[src/rtl/truth_table_sampler.sv]
// Sweeps a 4-input gate through all 16 input vectors, holding each for SETTLE
// cycles, and records the synchronized output plus a per-vector stability flag.
module truth_table_sampler #(
   parameter int SETTLE = 8,
   parameter int CNT_W  = 8
) (
   input  logic        clk,
   input  logic        rst,
   input  logic        start,
   input  logic        w_in,
   output logic        a,
   output logic        b,
   output logic        c,
   output logic        d,
   output logic        busy,
   output logic        done,
   output logic [15:0] tt,
   output logic [15:0] unstable,
   output logic [0:0]  o_dbg_state
);

   localparam logic [0:0] ST_IDLE = 1'b0;
   localparam logic [0:0] ST_RUN  = 1'b1;

   localparam logic [CNT_W-1:0] CNT_PRE  = CNT_W'(SETTLE - 2);
   localparam logic [CNT_W-1:0] CNT_LAST = CNT_W'(SETTLE - 1);
   localparam logic [CNT_W-1:0] CNT_ONE  = CNT_W'(1);

   logic [0:0]       r_state;
   logic [3:0]       r_idx;
   logic [CNT_W-1:0] r_cnt;
   logic             r_s0;
   logic             r_sync1;
   logic             r_sync2;
   logic             r_done;
   logic [15:0]      r_tt;
   logic [15:0]      r_unst;
   logic             w_s;

   assign w_s = r_sync2;

   always_ff @(posedge clk or negedge rst) begin
      if (!rst) begin
         r_sync1 <= 1'b0;
         r_sync2 <= 1'b0;
      end else begin
         r_sync1 <= w_in;
         r_sync2 <= r_sync1;
      end
   end

   // r_idx returns to zero on completion, so it doubles as the abcd drive register.
   always_ff @(posedge clk or negedge rst) begin
      if (!rst) begin
         r_state <= ST_IDLE;
         r_idx   <= 4'd0;
         r_cnt   <= '0;
         r_s0    <= 1'b0;
         r_done  <= 1'b0;
         r_tt    <= 16'h0000;
         r_unst  <= 16'h0000;
      end else begin
         case (r_state)
            ST_IDLE: begin
               if (start) begin
                  r_idx   <= 4'd0;
                  r_cnt   <= '0;
                  r_tt    <= 16'h0000;
                  r_unst  <= 16'h0000;
                  r_done  <= 1'b0;
                  r_state <= ST_RUN;
               end
            end
            ST_RUN: begin
               if (r_cnt == CNT_PRE) r_s0 <= w_s;
               if (r_cnt == CNT_LAST) begin
                  r_cnt         <= '0;
                  r_tt[r_idx]   <= w_s;
                  r_unst[r_idx] <= w_s ^ r_s0;
                  if (r_idx == 4'd15) begin
                     r_idx   <= 4'd0;
                     r_done  <= 1'b1;
                     r_state <= ST_IDLE;
                  end else begin
                     r_idx <= r_idx + 4'd1;
                  end
               end else begin
                  r_cnt <= r_cnt + CNT_ONE;
               end
            end
            default: r_state <= ST_IDLE;
         endcase
      end
   end

   assign {a, b, c, d} = r_idx;
   assign busy         = (r_state == ST_RUN);
   assign done         = r_done;
   assign tt           = r_tt;
   assign unstable     = r_unst;
   assign o_dbg_state  = r_state;

endmodule

[config.mk]
export PLATFORM = ihp-sg13g2
export DESIGN_NAME = truth_table_sampler
export DESIGN_NICKNAME = d
export VERILOG_FILES = /design/src/rtl/truth_table_sampler.sv
export SDC_FILE = /design/constraint.sdc
export NUM_CORES = 1
export LEC_CHECK = 0
export BUFFER_PORTS_ARGS = -buffer_cell sg13g2_buf_2
export CAP_MARGIN = 20
export CORE_MARGIN = 25
export CORE_UTILIZATION = 56
export DETAILED_ROUTE_END_ITERATION = 12
export PLACE_DENSITY = 0.87
export RECOVER_POWER = 50
export SYNTH_ARGS = -nofsm -noshare
export SYNTH_HDL_FRONTEND = slang
export SYNTH_SLANG_ARGS = --single-unit
[constraint.sdc]
create_clock -name clk -period 1.25 [get_ports clk]
set_input_delay 0.125 -clock clk [delete_from_list [all_inputs] [get_ports clk]]
set_output_delay 0.125 -clock clk [all_outputs]
set_load 0.02 [all_outputs]
# [Word-level counts from Yosys, hierarchy flattened]
# Cells that the tools add are included.
[totals] wordCells=49 input_bits=4 reg_bits=49 output_inout_bits=39
[op_classes] bitwise_logic=2 eq_ne=6 n_lt_le_gt_ge=2 n_reduce_logical=4 addsub=2 mux=24
[ops] cell="$pmux 16 s2" n=2
[ops] cell="$mux 16" n=3
[ops] cell="$bwmux 16" n=2
[ops] cell="$eq 8x3->1 const B" n=2
[ops] cell="$mux 8" n=2
[ops] cell="$pmux 8 s2" n=1
[ops] cell="$mux 4" n=3
[ops] cell="$add 8x1->8 const B" n=1
[ops] cell="$pmux 4 s2" n=1
[ops] cell="$mux 1" n=7
[ops] cell="$lt 4x5->1 const B" n=1
[ops] cell="$add 4x1->4 const B" n=1
[ops] cell="$demux 1 s4" n=1
[ops] cell="$eq 4x4->1 const B" n=1
[ops] cell="$ge 4x1->1 const B" n=1
[ops] cell="$ne 2x1->1 const B" n=2
[ops] cell="$pmux 1 s2" n=2
[ops] cell="$reduce_and 2->1" n=2
[ops] cell="$reduce_and 3->1" n=1
[ops] cell="$ne 2x2->1 const B" n=1
[ops] cell="$logic_and 1x1->1" n=1
[ops] cell="$not 1->1" n=1
[ops] cell="$xor 1x1->1" n=1

# [Logic depth before layout (Yosys ltp)]
[logic_depth] depth_word=7 mapped_depth=7 mapped_depth_nobuf=4

# [Worst setup path after synthesis]
# OpenSTA, ideal clock, no wires.
[synth_path] path_kind="register -> register" start="register r_state (netlist: busy)" end="register r_tt[12] (netlist: tt[12])" setup_ns=0.129 slack_ns=0.153 t_required_ns=1.121 stages_incl_launch_ff=8 path_buffers=3 arrival_time_ns=0.968 path_cell_list="dfrbpq_1 -> buf_4 -> and4_2 -> nand4_1 -> buf_4 -> buf_8 -> or2_1 -> o21ai_1"
[synth_between] elab_chain_cells=3
[synth_lines] item="start, declared" line="29" rtl="logic [0:0] r_state;"
[synth_lines] item="start signal, assigned" line="55" rtl="r_state <= ST_IDLE;"
[synth_lines] item="start signal, assigned" line="71" rtl="r_state <= ST_RUN;"
[synth_lines] item="start signal, assigned" line="83" rtl="r_state <= ST_IDLE;"
[synth_lines] item="$not 1->1"
[synth_lines] item="$ne 2x2->1 (no source line)"
[synth_lines] item="$reduce_and 2->1 (no source line)"
[synth_lines] item="end signal, assigned by index" line="78" rtl="r_tt[r_idx] <= w_s;"
[synth_lines] item="end, declared" line="36" rtl="logic [15:0] r_tt;"
# Several ways; a longest one is shown, not always the timed one.
# A chain may end at the register's enable or synchronous reset.

# [Final worst setup path]
[layout_path] start="register r_state (netlist: busy)" end="register r_s0"
[layout_between] elab_chain_cells=1
[layout_lines] item="$reduce_and 2->1 (no source line)"
[layout_lines] item="end signal, assigned" line="75" rtl="if (r_cnt == CNT_PRE) r_s0 <= w_s;"
[layout_lines] item="end, declared" line="32" rtl="logic r_s0;"
# Every way passes these cells.

==> impl_metrics.yaml <==
routing:
  postRouteAntennaNets: 0
  dr_wl_metal3_um: 3710
  viasPerCell: 6.01
  drt-initial-drc-count: 185
  wire_per_inst_um: 24.1
  drt-pass1-iter-count: 4
  drc: 0
  via_count: 2013
  wl_metal2_um: 4190
  wl_metal4_um: 157
  wl_um: 8060
yosys:
  syn-num-nets: 262
  synth_top_area_frac: 0.550
  yosysSeqAreaShare: 0.550
  synth_compound_area_frac: 0.146
  synth_xor_area_frac: 0.0233
  synth_cells: 258
  ys_types: 28
  ys_warn_count: 1
  syn-cell-area_sq_mm: 0.00436
  ys.flop_type: "dfrbpq_1"
  yosysTopAreaCell: "dfrbpq_1"
  avgSynthCellArea_sq_um: 16.9
  synthMuxAreaShare: 0.00416
  synth-simple-area-share: 0.186
  ys_ff_latch: 49
  synth_comb_area_leader: "simple AND/OR/NAND/NOR gates"
  yosys-top-cells-area: "dfrbpq_1, o21ai_1, or2_1, a22oi_1, inv_1"
layout:
  mostFrequentLayoutCell: "buf_1"
  nets: 334
  drive_gt1_frac: 0.128
  final_cell_mix: "buf_1, dfrbpq_1, inv_1"
  stdcell_count: 335
  insertedDiodeCount: 0
  design_area_sq_mm: 0.00495
  area_growth_pct: 13.4
timing:
  slew_headroom: 0.893
  period_share: 0.915
  finalMaxSlewViolations: 0
  hold_violations: 0
  drv_fanout: 0
  fin_skew_ps: 6.02
  setup_slack_ps: 106
  post-route-min-period_ps: 1140
  rsz0062_at_grt: "no"
  setup_tns_ps: 0
  fmax_mhz: 874
  holdWs_ps: 82.6
  worst_pin_slew_ps: 268
  final-setup-viol-count: 0
floorplanning:
  nWellTaps: 0
  core_sq_mm: 0.00726
  start_util: 0.600
  num_rows: 22
  die_x_um: 138
  chipHeight_um: 138
  pin_count: 43
  dieArea_sq_mm: 0.0191
clocking:
  root_buffer: "buf_4"
  cts_buffers: 9
  clockBufferDepth: 2
  clock_sinks: 49
  path_clk_slew_ps: 50
  cts_tree: "built"
  htreeDepth: 3
  clock_latency_ps: 230
min_path:
  hold_path_depth: 2
  hold_path.class: "in2reg"
worst_setup_path:
  cpPeakStageDelay_ps: 210
  r2r_cells: 6
  worstPathArrival_ps: 1260
  endpoint: "r_s0"
  worstSetupPathType: "reg2reg"
  path_cells: "buf_1 -> buf_1 -> inv_1 -> nor2_1 -> nand4_1 -> mux2_1"
  cpMostUsedCell: "buf_1"
  crit_fanout: 7
  cp_slowest_cell: "dfrbpq_1"
  end_kind: "flip-flop"
  required_ps: 1360
  r2r-end: "r_s0"
  r2r_start: "busy"
  startpoint: "busy"
  ff2ff_setup_slack_ps: 110
  setup.worst_path.start_class: "flip-flop"
global_routing:
  grt_max_degree: 9
  antenna_found_initial: 0
  track_usage: 0.0579
  grt_remaining_overflow: 0
  first_global_vias: 2065
  grt_pass1_wl_um: 12800
run:
  drv_cap: 0
power:
  vdd_ir_drop_max_mv: 6.59
  p_per_area_mw_per_mm2: 1070
  total_leakage_power_uw: 0.167
place:
  dp.cells: 318
  place_ws_ps: 123
  dp_hpwl_um: 6330
  placed_area_sq_mm: 0.00479
  port_buffers: 42
  gp_congestion: 0.488
run_status:
  status: "finished, final reports clean"
[Yosys cell counts, types with 5 or more instances]
cell type	n
nor2_1	8
o21ai_1	36
a22oi_1	20
a21o_1	6
dfrbpq_1	49
nand4_1	7
or2_1	28
buf_4	6
nand2_1	16
buf_1	5
nand3_1	6
nand2b_1	6
inv_1	36
[registers in the layout (all words and copies together), names as in the netlist]
register / cells
busy: 1
done: 1
r_cnt: 8
r_idx: 4
r_s0: 1
r_sync1: 1
r_sync2: 1
tt: 16
unstable: 16
[worst max-delay path, delay by kind of cell (launching register included)]
family,cells,cell delay [ps]
buffers and inverters,3,390
muxes,1,160
and+or+nand+nor,2,260
DFF,1,210
[how the worst min path moves through the flow]
stage,to,from,slack [ps]
floorplan,r_sync1,w_in,160
global placement,r_sync2,r_sync1,180
detailed placement,r_sync2,r_sync1,190
CTS,r_idx[2],start,60
global route,r_idx[2],start,60
finish,r_idx[2],start,80
[per-stage QoR]
step                      utilization  total power [uW]
after floorplan                     -              4120
after global placement          0.659              4670
after detailed placement        0.659              4720
after CTS                       0.684              5360
after global routing            0.681              5580
final                           0.681              5290
[metal layers]
metal,part of all wire,vias to the layer above,GRT usage
Metal1,-,1053,-
Metal2,0.52,927,0.138
Metal3,0.46,33,0.0981
Metal4,0.019,0,0
Metal5,0,-,0
[cell type report]
type                    instances  area, sq um
fillers                       372         2320
flip-flops and latches         49         2410
inverters                      36          196
clock buffers                   9          131
clock inverters                 7         38.1
multi-input cells             159         1580
repair buffers                 75          599
[cells by family (layout without fill, tap and decap cells)]
| group | after synthesis | count (layout) |
|---|---|---|
| AO/OA/AOI/OAI | 64 | 64 |
| XOR/XNOR | 7 | 7 |
| buffers and inverters | 50 | 127 |
| flip-flops | 49 | 49 |
| multiplexers | 1 | 1 |
| AND/OR/NAND/NOR | 87 | 87 |
[report_power, final]
group          internal (uW)  total [uW]  switching [uW]
clock                    282         625             342
combinational            607        1520             912
sequential              2860        3140             280
[timing repair]
item / in CTS / in global routing
hold endpoints to repair: 1 / 0
setup buffers: 0 / 1
setup endpoints to repair: 0 / 26
resized for setup: 0 / 5
hold buffers: 1 / 0
No activity file was read; power rests on OpenSTA's default activity.
